<file path="src/rtl/alu_pkg.sv">
// Shared definitions for the ALU arbiter: operation codes, legality check, FSM states.
package alu_pkg;

  localparam logic [3:0] OP_AND   = 4'b0000;
  localparam logic [3:0] OP_OR    = 4'b0001;
  localparam logic [3:0] OP_ADD   = 4'b0010;
  localparam logic [3:0] OP_SUB   = 4'b0110;
  localparam logic [3:0] OP_PASSB = 4'b0111;
  localparam logic [3:0] OP_NOR   = 4'b1100;

  typedef enum logic [1:0] {
    ST_IDLE = 2'd0,
    ST_EXEC = 2'd1,
    ST_RESP = 2'd2
  } state_t;

  function automatic logic op_legal(input logic [3:0] op);
    case (op)
      OP_AND, OP_OR, OP_ADD, OP_SUB, OP_PASSB, OP_NOR: op_legal = 1'b1;
      default:                                         op_legal = 1'b0;
    endcase
  endfunction

endpackage

</file>
<file path="src/rtl/rr_arbiter_2.sv">
// Two-way round-robin grant: on a tie the requester that was not granted last wins.
module rr_arbiter_2 (
  input  logic [1:0] req,
  input  logic       last,
  output logic [1:0] grant
);

  always_comb begin
    grant = req;
    if (req == 2'b11) grant = last ? 2'b01 : 2'b10;
  end

endmodule

</file>
<file path="src/rtl/alu_arbiter.sv">
// Arbitrates two requesters onto one shared external ALU, one operation in flight,
// holding the ALU inputs for LATENCY cycles before capturing the result.
module alu_arbiter
  import alu_pkg::*;
#(
  parameter int LATENCY = 1
) (
  input  logic          clk,
  input  logic          rst_n,
  input  logic [1:0]    req_valid,
  output logic [1:0]    req_ready,
  input  logic [7:0]    req_op,
  input  logic [127:0]  req_a,
  input  logic [127:0]  req_b,
  output logic          rsp_valid,
  input  logic          rsp_ready,
  output logic          rsp_id,
  output logic [63:0]   rsp_result,
  output logic          rsp_zero,
  output logic          rsp_err,
  output logic [3:0]    alu_operation,
  output logic [63:0]   alu_i0,
  output logic [63:0]   alu_i1,
  input  logic [63:0]   alu_out,
  input  logic          alu_zero,
  output logic          busy
);

  localparam logic [3:0] LAT_M1 = 4'(LATENCY - 1);

  state_t      state;
  logic        last;
  logic [3:0]  cnt;
  logic [1:0]  grant;
  logic        hs;
  logic        sel;
  logic [3:0]  sel_op;
  logic [63:0] sel_a;
  logic [63:0] sel_b;

  rr_arbiter_2 u_rr (
    .req   (req_valid),
    .last  (last),
    .grant (grant)
  );

  // Gated by rst_n so every output reads 0 while reset is held.
  assign req_ready = (state == ST_IDLE && rst_n) ? grant : 2'b00;
  assign hs        = |(req_valid & req_ready);
  assign sel       = req_ready[1];
  assign sel_op    = sel ? req_op[7:4]   : req_op[3:0];
  assign sel_a     = sel ? req_a[127:64] : req_a[63:0];
  assign sel_b     = sel ? req_b[127:64] : req_b[63:0];
  assign rsp_valid = (state == ST_RESP);
  assign busy      = (state != ST_IDLE);

  always_ff @(posedge clk or negedge rst_n) begin
    if (!rst_n) begin
      state         <= ST_IDLE;
      last          <= 1'b1;
      cnt           <= '0;
      alu_operation <= '0;
      alu_i0        <= '0;
      alu_i1        <= '0;
      rsp_id        <= 1'b0;
      rsp_result    <= '0;
      rsp_zero      <= 1'b0;
      rsp_err       <= 1'b0;
    end else begin
      case (state)
        ST_IDLE: if (hs) begin
          last   <= sel;
          rsp_id <= sel;
          if (op_legal(sel_op)) begin
            alu_operation <= sel_op;
            alu_i0        <= sel_a;
            alu_i1        <= sel_b;
            cnt           <= LAT_M1;
            state         <= ST_EXEC;
          end else begin
            // Illegal ops bypass the ALU entirely; its drive registers stay as they were.
            rsp_err    <= 1'b1;
            rsp_result <= '0;
            rsp_zero   <= 1'b0;
            state      <= ST_RESP;
          end
        end
        ST_EXEC: if (cnt == 4'd0) begin
          rsp_result <= alu_out;
          rsp_zero   <= alu_zero;
          rsp_err    <= 1'b0;
          state      <= ST_RESP;
        end else begin
          cnt <= cnt - 4'd1;
        end
        ST_RESP: if (rsp_ready) state <= ST_IDLE;
        default: state <= ST_IDLE;
      endcase
    end
  end

endmodule

</file>
<file path="config.mk">
export PLATFORM = asap7
export DESIGN_NAME = alu_arbiter
export DESIGN_NICKNAME = d
export VERILOG_FILES = /design/src/rtl/alu_pkg.sv /design/src/rtl/rr_arbiter_2.sv /design/src/rtl/alu_arbiter.sv
export SDC_FILE = /design/constraint.sdc
export NUM_CORES = 1
export LEC_CHECK = 0
export BUFFER_PORTS_ARGS = -buffer_cell BUFx2_ASAP7_75t_R
export CORE_MARGIN = 1
export CORE_UTILIZATION = 53
export CORNER = BC
export CTS_CLUSTER_SIZE = 16
export DETAILED_ROUTE_END_ITERATION = 7
export GPL_TIMING_DRIVEN = 1
export PLACE_DENSITY = 0.87
export SYNTH_ARGS = -nofsm -noshare
export SYNTH_HDL_FRONTEND = slang
export SYNTH_SLANG_ARGS = --single-unit
</file>
<file path="constraint.sdc">
# times in ps, capacitances in fF
create_clock -name clk -period 555 [get_ports clk]
set_clock_uncertainty 15 [all_clocks]
set_input_delay 27.75 -clock clk [delete_from_list [all_inputs] [get_ports clk]]
set_output_delay 27.75 -clock clk [all_outputs]
set_load 0.5 [all_outputs]
</file>
Yosys cells after proc, flatten, opt, wreduce, memory -nomap -nowiden
Index checks and enable logic that the tools add are counted.
{"block": "totals", "reg_bits": 206, "inputBits": 334, "out_inout_bits": 203, "wordCells": 69}
{"block": "op_classes", "n_addsub": 1, "eq_ne": 14, "muxes": 30, "bitwise_logic": 1, "n_reduce_logical": 13}
{"cell": "64-bit two-way mux", "n": 5}
{"cell": "64-bit case mux with 2 select lines", "n": 1}
{"cell": "4-bit two-way mux", "n": 4}
{"cell": "2-bit two-way mux", "n": 7}
{"cell": "1-bit two-way mux", "n": 9}
{"cell": "4-bit by 3-bit == test with 1-bit output (second input constant)", "n": 2}
{"cell": "4-bit zero test", "n": 2}
{"cell": "2-bit inequality test (second input constant)", "n": 4}
{"cell": "4-bit case mux with 2 select lines", "n": 1}
{"cell": "4-bit AND reduction", "n": 2}
{"cell": "2-bit case mux with 3 select lines", "n": 1}
{"cell": "3-bit AND reduction", "n": 2}
{"cell": "6-bit OR reduction", "n": 1}
{"cell": "2-bit == test (second input constant)", "n": 2}
{"cell": "4-bit by 1-bit == test with 1-bit output (second input constant)", "n": 1}
{"cell": "4-bit by 2-bit == test with 1-bit output (second input constant)", "n": 1}
{"cell": "4-bit == test (second input constant)", "n": 1}
{"cell": "2-bit by 1-bit inequality test with 1-bit output (second input constant)", "n": 2}
{"cell": "1-bit case mux with 2 select lines", "n": 2}
{"cell": "2-bit nonzero test", "n": 2}
{"cell": "4-bit by 1-bit subtractor with 4-bit output (second input constant)", "n": 1}
{"cell": "2-bit bitwise AND", "n": 1}
{"cell": "2-bit by 1-bit == test with 1-bit output (second input constant)", "n": 1}
{"cell": "2-bit zero test", "n": 1}
{"cell": "other kinds (3)", "n": 3}

Logic depth before layout (Yosys ltp)
Gate-level depths: netlist (run 1).
{"block": "depth", "depth_word": 12, "ltp_mapped": 12, "mapped_depth_nobuf": 8}

By module
From an unflattened synthesis (run 1), not the netlist that was laid out.
{"block": "hier_totals", "hier_cells": 1210, "area_unflattened_um2": 161.474}
{"mod": "alu_arbiter", "instances": 1, "cells_each": 1207, "area_per_inst_um2": 161.196, "seq_area_each_um2": 78.090}
{"mod": "rr_arbiter_2", "instances": 1, "cells_each": 3, "area_per_inst_um2": 0.277, "seq_area_each_um2": 0.000}

Worst setup path after synthesis (run 1)
Ideal clock, no wire load.
{"block": "synth_path", "path_type": "register to register", "start": "reg state[0]", "end": "reg alu_i0[55]", "arrival_time_ps": 250.0, "t_required_ps": 525.3, "setup_slack_ps": 275.3, "stages_incl_launch_ff": 12, "n_path_buf": 3, "period_less_slack_ps": 279.7, "path_cell_list": "DFFASRHQNx1 -> NAND3x2 -> AO211x2 -> INVx2 -> AND3x1 -> OR4x1 -> AO21x1 -> BUFx4f -> BUFx6f -> BUFx6f -> NAND2x1 -> OA21x2"}
{"block": "synth_via", "elab_chain_cells": 10, "word_cells_on_any_way": 18}
{"item": "start: declaration", "line_no": "alu_arbiter.sv:31", "rtl": "state_t state;"}
{"item": "start signal: assignment", "line_no": "alu_arbiter.sv:59", "rtl": "state <= ST_IDLE;"}
{"item": "start signal: assignment", "line_no": "alu_arbiter.sv:79", "rtl": "state <= ST_EXEC;"}
{"item": "start signal: assignment", "line_no": "alu_arbiter.sv:85", "rtl": "state <= ST_RESP;"}
{"item": "2-bit zero test (*)", "line_no": "alu_arbiter.sv:48, alu_arbiter.sv:70"}
{"item": "1-bit logical AND", "line_no": "alu_arbiter.sv:48", "rtl": "assign req_ready = (state == ST_IDLE && rst_n) ? grant : 2'b00;"}
{"item": "2-bit two-way mux", "line_no": "alu_arbiter.sv:48"}
{"item": "4-bit two-way mux", "line_no": "alu_arbiter.sv:51", "rtl": "assign sel_op = sel ? req_op[7:4] : req_op[3:0];"}
{"item": "4-bit by 1-bit == test with 1-bit output, or another cell as far along", "line_no": "alu_pkg.sv:18", "rtl": "case (op)"}
{"item": "6-bit OR reduction", "line_no": "alu_pkg.sv:18"}
{"item": "1-bit two-way mux", "line_no": "alu_pkg.sv:18"}
{"item": "1-bit two-way mux", "line_no": "alu_arbiter.sv:71", "rtl": "ST_IDLE: if (hs) begin"}
{"item": "1-bit two-way mux", "line_no": "alu_arbiter.sv:70", "rtl": "case (state)"}
{"item": "3-bit AND reduction (no source line)"}
{"item": "end signal: assignment", "line_no": "alu_arbiter.sv:76", "rtl": "alu_i0 <= sel_a;"}
{"item": "end: declaration", "line_no": "alu_arbiter.sv:22", "rtl": "output logic [63:0] alu_i0,"}
Mark *: on every way between the ends. The rest lies on a longest branch, timed or not. The select of a mux whose other input is x is not followed.
A chain may end at the register's enable or synchronous reset.

Worst setup path after layout (run 1)
{"block": "layout_path", "start": "reg state[1]", "end": "reg rsp_result[41]"}
{"block": "layout_via", "elab_chain_cells": 11, "word_cells_on_any_way": 23}
{"item": "2-bit zero test", "line_no": "alu_arbiter.sv:48, alu_arbiter.sv:70"}
{"item": "1-bit logical AND", "line_no": "alu_arbiter.sv:48"}
{"item": "2-bit two-way mux", "line_no": "alu_arbiter.sv:48"}
{"item": "4-bit two-way mux", "line_no": "alu_arbiter.sv:51"}
{"item": "4-bit by 1-bit == test with 1-bit output, or another cell as far along", "line_no": "alu_pkg.sv:18"}
{"item": "6-bit OR reduction", "line_no": "alu_pkg.sv:18"}
{"item": "1-bit two-way mux", "line_no": "alu_pkg.sv:18"}
{"item": "1-bit two-way mux", "line_no": "alu_arbiter.sv:71"}
{"item": "1-bit two-way mux", "line_no": "alu_arbiter.sv:70"}
{"item": "2-bit inequality test (no source line)"}
{"item": "4-bit AND reduction (no source line)"}
{"item": "end signal: assignment", "line_no": "alu_arbiter.sv:89", "rtl": "rsp_result <= alu_out;"}
{"item": "end: declaration", "line_no": "alu_arbiter.sv:18", "rtl": "output logic [63:0] rsp_result,"}
Several ways; a longest one is shown, not always the timed one. The select of a mux whose other input is x is not followed.

==> results of run 1 <==
[final cells by class]
| type | count | share of cell area [%] |
|---|---|---|
| multi-input cells | 637 | 22.8 |
| clock inverters | 2 | 0.0551 |
| tie cells | 206 | 3.40 |
| repair buffers | 1348 | 37.3 |
| flip-flops and latches | 206 | 29.5 |
| well taps | 124 | 1.37 |
| inverters | 213 | 3.53 |
| clock buffers | 37 | 2.06 |
[power groups by stage]
stage	logic, mW	clock network [mW]	registers [mW]
after floorplan	0.741	0	0.989
after global placement	1.09	0	1.01
after detailed placement	1.10	0	1.01
after CTS	1.28	0.441	1.00
after global routing	1.65	0.471	1.04
final	1.63	0.466	1.04
[state kept, by name, summed over array words and instances, names as in the netlist]
signal,cells
state,2
rsp_zero,1
alu_operation,4
alu_i0,64
rsp_id,1
cnt,4
rsp_err,1
last,1
rsp_result,64
alu_i1,64
[per-layer routing]
layer  up-vias  routed length (um)
M1        6423                   -
M2        9683                1680
M3        3227                3740
M4         637                1560
M5          20                 726
M6           8                  15
M7           -                   5
[stage by stage]
stage	hold WS (ps)	power, mW	std cells
6_report	2.88	3.13	2773
5_1_grt	1.40	3.16	2773
4_1_cts	-31.9	2.72	2366
3_5_place_dp	21.1	2.11	1932
3_3_place_gp	21.3	2.10	1932
2_1_floorplan	-13.0	1.73	1343
[kinds of logic after synthesis]
group	count (synthesis)	share of synthesized area, %
AO/OA/AOI/OAI	347	22.4
flip-flops	206	50.5
buffers and inverters	294	10.6
other	1	0.0283
AND/OR/NAND/NOR	290	16.6
[placed cells by master (no fill, tap or decap), drive strengths merged, types with 2 or more instances in the layout]
master,netlist,final
OA21,132,132
AND4,2,2
DFFASRHQN,206,206
TIEHI,1,206
AO21,140,140
AND3,6,6
BUF,81,1385
NOR2,4,4
AO32,66,66
OAI22,2,2
OR4,3,3
NAND2,136,136
OR3,3,3
INV,213,215
AND2,135,135
OAI21,3,3
[how the worst max path moves through the flow]
stage,start,end,cells past startpoint
detailed placement,rst_n,rsp_result[38],10
floorplan,state[0],alu_i0[55],11
finish,state[1],rsp_result[41],10
global route,state[1],rsp_result[41],10
global placement,rst_n,rsp_result[33],10
CTS,state[1],rsp_result[38],10
[worst reg2reg max path, stage delays in order, from the launching register on]
cell and delay (ps):
DFFASRHQNx1 64, NAND3x2 16, AO211x2 24, INVx2 12, BUFx3 41, AND2x2 35
AOI21x1 10, AO21x1 26, NAND2x1 123, AO32x1 68, BUFx2 17
[timing repair]
action	CTS	global route
endpoints found under the hold margin	220	152
hold buffers	395	407
setup buffers	0	0
[Yosys cell counts (all sizes together)]
cell,instances,area (um2)
INV,213,9.33
DFFASRHQN,206,78.1
AO21,140,12.2
NAND2,136,11.9
AND2,135,11.8
OA21,132,13.5
BUF,81,7.00
AO32,66,7.70
AND3,6,0.525
NOR2,4,0.350
OAI21,3,0.350
OR3,3,0.262
OR4,3,0.306
AND4,2,0.204
OAI22,2,0.292
AO211,1,0.233
AOI21,1,0.117
AOI22,1,0.146
NAND3,1,0.292
OA211,1,0.117
TIEHI,1,0.0437
==> flow_metrics.py, run 1 <==
metrics = {
    "timing": {
        "worstMarginPinSlew_ps": 531,
        "max_freq_ghz": 2.16,
        "setup_tns_ps": 0,
        "slew_viol_final": 98,
        "fin_crit_ps": 464,
        "hold_viol_final": 0,
        "slew_headroom_pct": -65.8,
        "post-route-period-util_pct": 83.6,
        "finalSetupViolCount": 0,
        "rsz0062_at_grt": "false",
        "worst_slack_ps": 91.2,
    },
    "flow_run": {
        "drv_cap": 1,
    },
    "setup_path": {
        "cp-end-kind": "flop",
        "start_kind": "flop",
        "crit_chain": "NAND3x2, AO211x2, INVx2, BUFx3, AND2x2, AOI21x1, AO21x1, NAND2x1, AO32x1, BUFx2",
        "r2r_start": "state[1]",
        "slowest_stage": "NAND2x1",
        "cp_top_family": "simple AND/OR/NAND/NOR gates",
        "worst-path-buf-inv": 3,
        "crit_type": "flop to flop",
        "cp.arrival_ps": 506,
        "r2r_end": "rsp_result[41]",
        "cpPeakStageDelay_ps": 122,
        "r2r_slack_ps": 91,
        "cp_max_fo": 71,
        "rr_worst_depth": 10,
        "critical_path_required_ps": 597,
    },
    "global_routing": {
        "grt_pass1_vias": 15300,
        "grt.busiest_layer": "M3",
        "grt_max_degree": 138,
        "grt.m3_usage_pct": 38.1,
        "grt-ovfl-total": 0,
        "grt_pass1_wl_mm": 8.29,
        "grtUsagem2_pct": 34.3,
        "grt_usage_pct": 18.0,
        "grt_util_m4_pct": 8.51,
    },
    "power_and_ir_drop": {
        "seqPwrFrac_pct": 33.2,
        "power.density_nw_per_um2": 11800,
        "p_leak_nw": 141,
        "switchingPower_mw": 1.10,
        "ir_drop_v": 0.00431,
        "p_sw_share_pct": 35.2,
        "pwr-share-clk_pct": 14.9,
        "pwr-share-comb_pct": 52.0,
        "p_int_mw": 2.03,
    },
    "floorplan": {
        "core_area_um2": 285,
        "initial_core_util_pct": 54.4,
        "dieArea_um2": 364,
        "die_h_um": 19.1,
        "die_x_um": 19.1,
        "ios": 537,
        "rows": 62,
    },
    "cells_and_area": {
        "multi_input_area_um2": 60.3,
        "nets": 2970,
        "design_area_um2": 265,
        "syn_to_final_growth_pct": 71.0,
        "final_util_pct": 92.9,
        "antennaDiodeCount": 0,
        "nFillCells": 657,
        "layout-drive-gt1-share_pct": 62.6,
        "ff_latch_area_um2": 78.1,
    },
    "clock_tree": {
        "clockBufferDepth": 3,
        "root_buffer": "BUFx4",
        "clock_sinks": 206,
        "cts_buffers": 24,
        "clk_pin_slew_worst_paths_ps": 15,
        "htree_levels": 1,
        "insertion_delay_ps": 72,
        "cts_repair_resize_count": 0,
        "tritoncts": "built",
    },
    "min_path": {
        "hold_path_class": "primary input to flop",
        "holdCritStartpoint": "alu_out[13]",
        "holdPathEnd": "rsp_result[13]",
        "hold_depth": 6,
    },
    "placement": {
        "placed_cell_area_um2": 201,
        "port_buffers": 536,
        "place_ws_ps": 138,
        "post-dp-hpwl_mm": 3.27,
        "gp_congestion": 0.588,
    },
    "yosys": {
        "yosysWarnings": 1,
        "avgSynthCellArea_um2": 0.136,
        "syn_area_um2": 155,
        "ys_seq_area_share_pct": 50.5,
        "yosys_register_bits": 206,
        "netlist-cell-type-count": 25,
        "synth_cells": 1138,
    },
    "run_status": {
        "status": "finished with violations",
        "violations": "capacitance limit, slew limit",
    },
    "routing": {
        "vias": 20000,
        "drc_errors": 0,
        "dr.pass1.iters": 5,
        "avgRoutedWirePerCell_um": 2.79,
        "drt_iter0_drc": 880,
        "wirelength_mm": 7.73,
        "ant_nets": 0,
        "via_per_inst": 7.21,
    },
}
(Power assumes the default switching activity.)
==> run 2, diff against run 1 <==
CORE_UTILIZATION = 50   (was 53)
PLACE_DENSITY = 0.83   (was 0.87)
clock period = 490 ps   (was 555 ps; I/O delays follow)
==> flow_metrics.py, run 2 (synthesis results as in run 1) <==
metrics = {
    "cells_and_area": {
        "final_cell_mix": "BUFx2 (1377), INVx1 (212), DFFASRHQNx1 (206), TIEHIx1 (206), AO21x1 (139)",
        "nFillCells": 759,
        "final_common_cell": "BUFx2",
        "top_regs": "alu_i0: 64 flops, alu_i1: 64 flops, rsp_result: 64 flops",
        "syn_to_final_growth_pct": 73.4,
        "multi_input_area_um2": 60.3,
        "stdcell_count": 2819,
        "antennaDiodeCount": 0,
        "nets": 3009,
        "ff_latch_area_um2": 78.1,
        "layout-drive-gt1-share_pct": 63.2,
    },
    "power_and_ir_drop": {
        "ir_drop_v": 0.00410,
        "p_int_mw": 2.34,
        "switchingPower_mw": 1.21,
        "power.density_nw_per_um2": 13200,
        "power_mw": 3.54,
        "pwr-share-clk_pct": 15.9,
        "pwr-share-comb_pct": 51.2,
        "p_sw_share_pct": 34.1,
        "seqPwrFrac_pct": 33.0,
        "p_leak_nw": 144,
    },
    "setup_path": {
        "rr_worst_depth": 9,
        "cp.arrival_ps": 433,
        "crit_type": "flop to flop",
        "cp-end-kind": "flop",
        "cp_max_fo": 66,
        "r2r_start": "state[0]",
        "start_kind": "flop",
        "critical_path_required_ps": 530,
        "startpoint": "state[0]",
    },
    "routing": {
        "vias": 19500,
        "avgRoutedWirePerCell_um": 2.59,
        "dr_wl_m4_mm": 1.32,
        "via_per_inst": 6.90,
        "wirelength_mm": 7.30,
        "ant_nets": 0,
        "drc_errors": 0,
        "drt_iter0_drc": 661,
        "dr.pass1.iters": 4,
        "wl_m2_mm": 1.68,
        "wl_m3_mm": 3.59,
    },
    "placement": {
        "place_ws_ps": 147,
        "dp_cells": 1943,
        "port_buffers": 536,
        "post-dp-hpwl_mm": 3.25,
        "gp_congestion": 0.593,
    },
    "floorplan": {
        "core_area_um2": 303,
        "rows": 64,
        "die_h_um": 19.6,
        "initial_core_util_pct": 51.0,
        "die_x_um": 19.6,
        "ios": 537,
        "dieArea_um2": 384,
    },
    "min_path": {
        "holdCritStartpoint": "alu_out[13]",
        "hold_depth": 6,
        "hold_path_class": "primary input to flop",
    },
    "clock_tree": {
        "tritoncts": "built",
        "ctsHoldBuffers": 400,
        "cts_buffers": 23,
        "clk_pin_slew_worst_paths_ps": 15,
        "cts_setup_buffers": 0,
        "insertion_delay_ps": 73,
        "htree_levels": 1,
        "clock_sinks": 206,
        "cts_repair_resize_count": 0,
        "root_buffer": "BUFx4",
        "clockBufferDepth": 3,
    },
    "global_routing": {
        "grt_pass1_wl_mm": 8.01,
        "grt_pass1_vias": 15100,
        "grt_max_degree": 141,
        "grt-ovfl-total": 0,
        "grt_usage_pct": 16.3,
    },
    "timing": {
        "whs_ps": 0.521,
        "worst_slack_ps": 96.9,
        "slew_headroom_pct": 13.8,
        "post-route-period-util_pct": 80.2,
        "setup_tns_ps": 0,
        "worstMarginPinSlew_ps": 276,
        "max_freq_ghz": 2.54,
        "hold_viol_final": 0,
        "fin_crit_ps": 393,
        "finalSetupViolCount": 0,
        "rsz0062_at_grt": "false",
        "slew_viol_final": 0,
    },
    "flow_run": {
        "drv_cap": 0,
    },
    "run_status": {
        "status": "finished, final reports clean",
    },
}
==> run 2: changes by cell type in the layout (fill, tap and decap cells not counted) <==
cell,before,now
INVx3,2,1
BUFx8,23,27
BUFx2,1346,1377
BUFx6f,4,3
BUFx3,6,14
BUFx12,2,3
==> run 2: critical path, cell delays in order (launching register included) <==
cell,delay [ps]
DFFASRHQNx1,64
NAND3x2,26
AO211x2,30
BUFx3,37
AOI21x1,20
AO21x2,47
BUFx6f,37
NAND2x1,22
OA21x2,19
BUFx2,14
==> run 2: per-stage QoR <==
| step | instance area [um2] | util, % |
|---|---|---|
| 3_3_place_gp | 201 | 66.4 |
| 6_report | 268 | 88.5 |
| 5_1_grt | 268 | 88.5 |
| 4_1_cts | 237 | 78.1 |
| 2_1_floorplan | 164 | - |
| 3_5_place_dp | 201 | 66.4 |
==> run 2: final cells by class <==
class,instances,share of cell area [%]
timing repair buffer,1388,37.9
sequential,206,29.1
multi-input combinational,637,22.5
inverter,213,3.48
tie,206,3.36
clock buffer,40,2.32
tap,128,1.39
clock inverter,1,0.0272
==> run 2: final timing paths <==
kind	end	slack, ps
setup / recovery	alu_i0[17]	97
hold / removal	rsp_result[13]	0.5
setup reg to reg	alu_i0[17]	97
hold reg to reg	rsp_id	28
max in group asynchronous	alu_i1[51]	258
min in group asynchronous	rsp_result[58]	7
==> run 2: power groups by stage <==
stage,Combinational (mW),Clock [mW],Sequential [mW]
floorplan,0.839,0,1.12
global placement,1.23,0,1.15
detailed placement,1.25,0,1.15
CTS,1.46,0.544,1.14
global route,1.85,0.574,1.17
finish,1.81,0.562,1.17
==> run 2: per-layer routing <==
layer	part of all wire, %	track usage [%]
M2	23	30.8
M3	49	34.5
M4	18	7.48
M5	9.2	7.07
M6	0.18	0
M7	0.19	0
==> run 3, diff against run 2 <==
CORE_UTILIZATION = 45   (was 50)
PLACE_DENSITY = 0.79   (was 0.83)
clock period = 330 ps   (was 490 ps; I/O delays follow)
==> flow_metrics.py, run 3 (synthesis results as in run 1) <==
metrics = {
    "setup_path": {
        "cpPeakStageDelay_ps": 53,
        "start_kind": "flop",
        "crit_chain": "NAND3x2, AO211x2, INVx3, BUFx3, AND2x4, AO21x1, BUFx2, OA21x2, BUFx2",
        "crit_type": "flop to flop",
        "critical_path_required_ps": 381,
        "slowest_stage": "DFFASRHQNx1",
        "cp-end-kind": "flop",
        "cp_common_cell": "BUFx2",
        "cp_max_fo": 64,
        "cp.arrival_ps": 404,
    },
    "placement": {
        "dp_cells": 1958,
        "gp_congestion": 0.588,
        "post-dp-hpwl_mm": 3.27,
        "port_buffers": 536,
    },
    "routing": {
        "drt_iter0_drc": 599,
        "drc_errors": 0,
        "dr.pass1.iters": 4,
        "via_per_inst": 6.74,
        "avgRoutedWirePerCell_um": 2.44,
        "wirelength_mm": 7.06,
        "vias": 19500,
        "ant_nets": 0,
    },
    "clock_tree": {
        "htree_levels": 1,
        "clock_sinks": 206,
        "clk_pin_slew_worst_paths_ps": 13,
        "insertion_delay_ps": 74,
        "root_buffer": "BUFx4",
        "tritoncts": "built",
        "cts_buffers": 24,
        "clockBufferDepth": 3,
    },
    "cells_and_area": {
        "nets": 3073,
        "stdcell_count": 2892,
        "top_regs": "alu_i0: 64 flops, alu_i1: 64 flops, rsp_result: 64 flops",
        "final_util_pct": 80.8,
        "syn_to_final_growth_pct": 77.1,
        "layout-drive-gt1-share_pct": 64.0,
        "final_cell_mix": "BUFx2 (1429), INVx1 (212), DFFASRHQNx1 (206), TIEHIx1 (206), AO21x1 (140)",
        "antennaDiodeCount": 0,
        "final_common_cell": "BUFx2",
    },
    "power_and_ir_drop": {
        "power_mw": 5.26,
        "power.density_nw_per_um2": 19200,
        "p_leak_nw": 148,
        "ir_drop_v": 0.00675,
    },
    "flow_run": {
        "drv_cap": 0,
    },
    "timing": {
        "whs_ps": -30.9,
        "setup_tns_ps": -350,
        "hold_viol_final": 87,
        "fin_crit_ps": 353,
        "max_freq_ghz": 2.83,
        "slew_viol_final": 0,
        "finalSetupViolCount": 49,
        "post-route-period-util_pct": 107,
        "worst_slack_ps": -23.0,
        "slew_headroom_pct": 16.0,
        "worstMarginPinSlew_ps": 269,
    },
    "floorplan": {
        "die_h_um": 20.5,
        "initial_core_util_pct": 45.6,
        "core_area_um2": 339,
        "dieArea_um2": 422,
        "ios": 537,
        "rows": 68,
        "die_x_um": 20.5,
    },
    "min_path": {
        "hold_path_class": "primary input to flop",
    },
    "global_routing": {
        "grt_max_degree": 117,
        "grt_pass1_vias": 14900,
        "grt_pass1_wl_mm": 7.89,
        "grt_usage_pct": 14.4,
        "grt-ovfl-total": 0,
    },
    "run_status": {
        "status": "finished with violations",
        "violations": "hold timing, setup timing",
    },
}
-- run 3: layout make-up --
cell class | count | area [um2]
timing repair buffer | 1450 | 107
tie | 206 | 9.01
clock inverter | 1 | 0.0875
inverter | 213 | 9.35
clock buffer | 42 | 6.55
fill | 1023 | 64.9
multi-input combinational | 638 | 60.5
sequential | 206 | 78.1
tap | 136 | 3.97
-- run 3: metrics by stage --
stage,area (um2),worst slack (ps),hold WS [ps]
2_1_floorplan,164,50.3,-24.3
3_3_place_gp,202,25.8,17.6
3_5_place_dp,202,20.1,17.8
4_1_cts,238,3.34,-44.3
5_1_grt,274,-6.32,-34.4
6_report,274,-23.0,-30.9
-- run 3: metal layers --
metal  wire, um  GRT usage (%)  share of wire, %
M2         1700           28.6                24
M3         3510           30.0                50
M4         1150           6.23                16
M5          633           5.96               9.0
M6           13              0              0.18
M7           47         0.0926              0.67
-- run 3: critical path, delay by kind of cell, from the launching register on --
kind,cells,cell delay (ps)
DFF,1,53
buffers and inverters,4,61
AOI/OAI and AO/OA,3,62
and+or+nand+nor,2,71
-- run 3: what timing repair did --
| action | CTS | global route |
|---|---|---|
| setup buffers | 0 | 4 |
| endpoints found under the setup margin | 0 | 30 |
| hold buffers | 403 | 483 |
| resized for setup | 0 | 4 |
| endpoints found under the hold margin | 292 | 246 |
-- run 3: final timing paths --
kind	from	endpoint	slack [ps]	cells after the start
max reg2reg	state[0]	alu_i0[16]	-23	9
max in group asynchronous	rst_n	last	181	7
min	req_b[125]	alu_i1[61]	-31	4
min in group asynchronous	rst_n	alu_i0[51]	20	6
max	state[0]	alu_i0[16]	-23	9
min reg2reg	rsp_id	rsp_id	27	1
-- run 3: power breakdown --
group          internal [mW]  leakage, nW  switching, mW
clock network          0.504         5.66          0.362
registers               1.43         23.9          0.295
logic                   1.57          119           1.10
total                   3.50          148           1.76
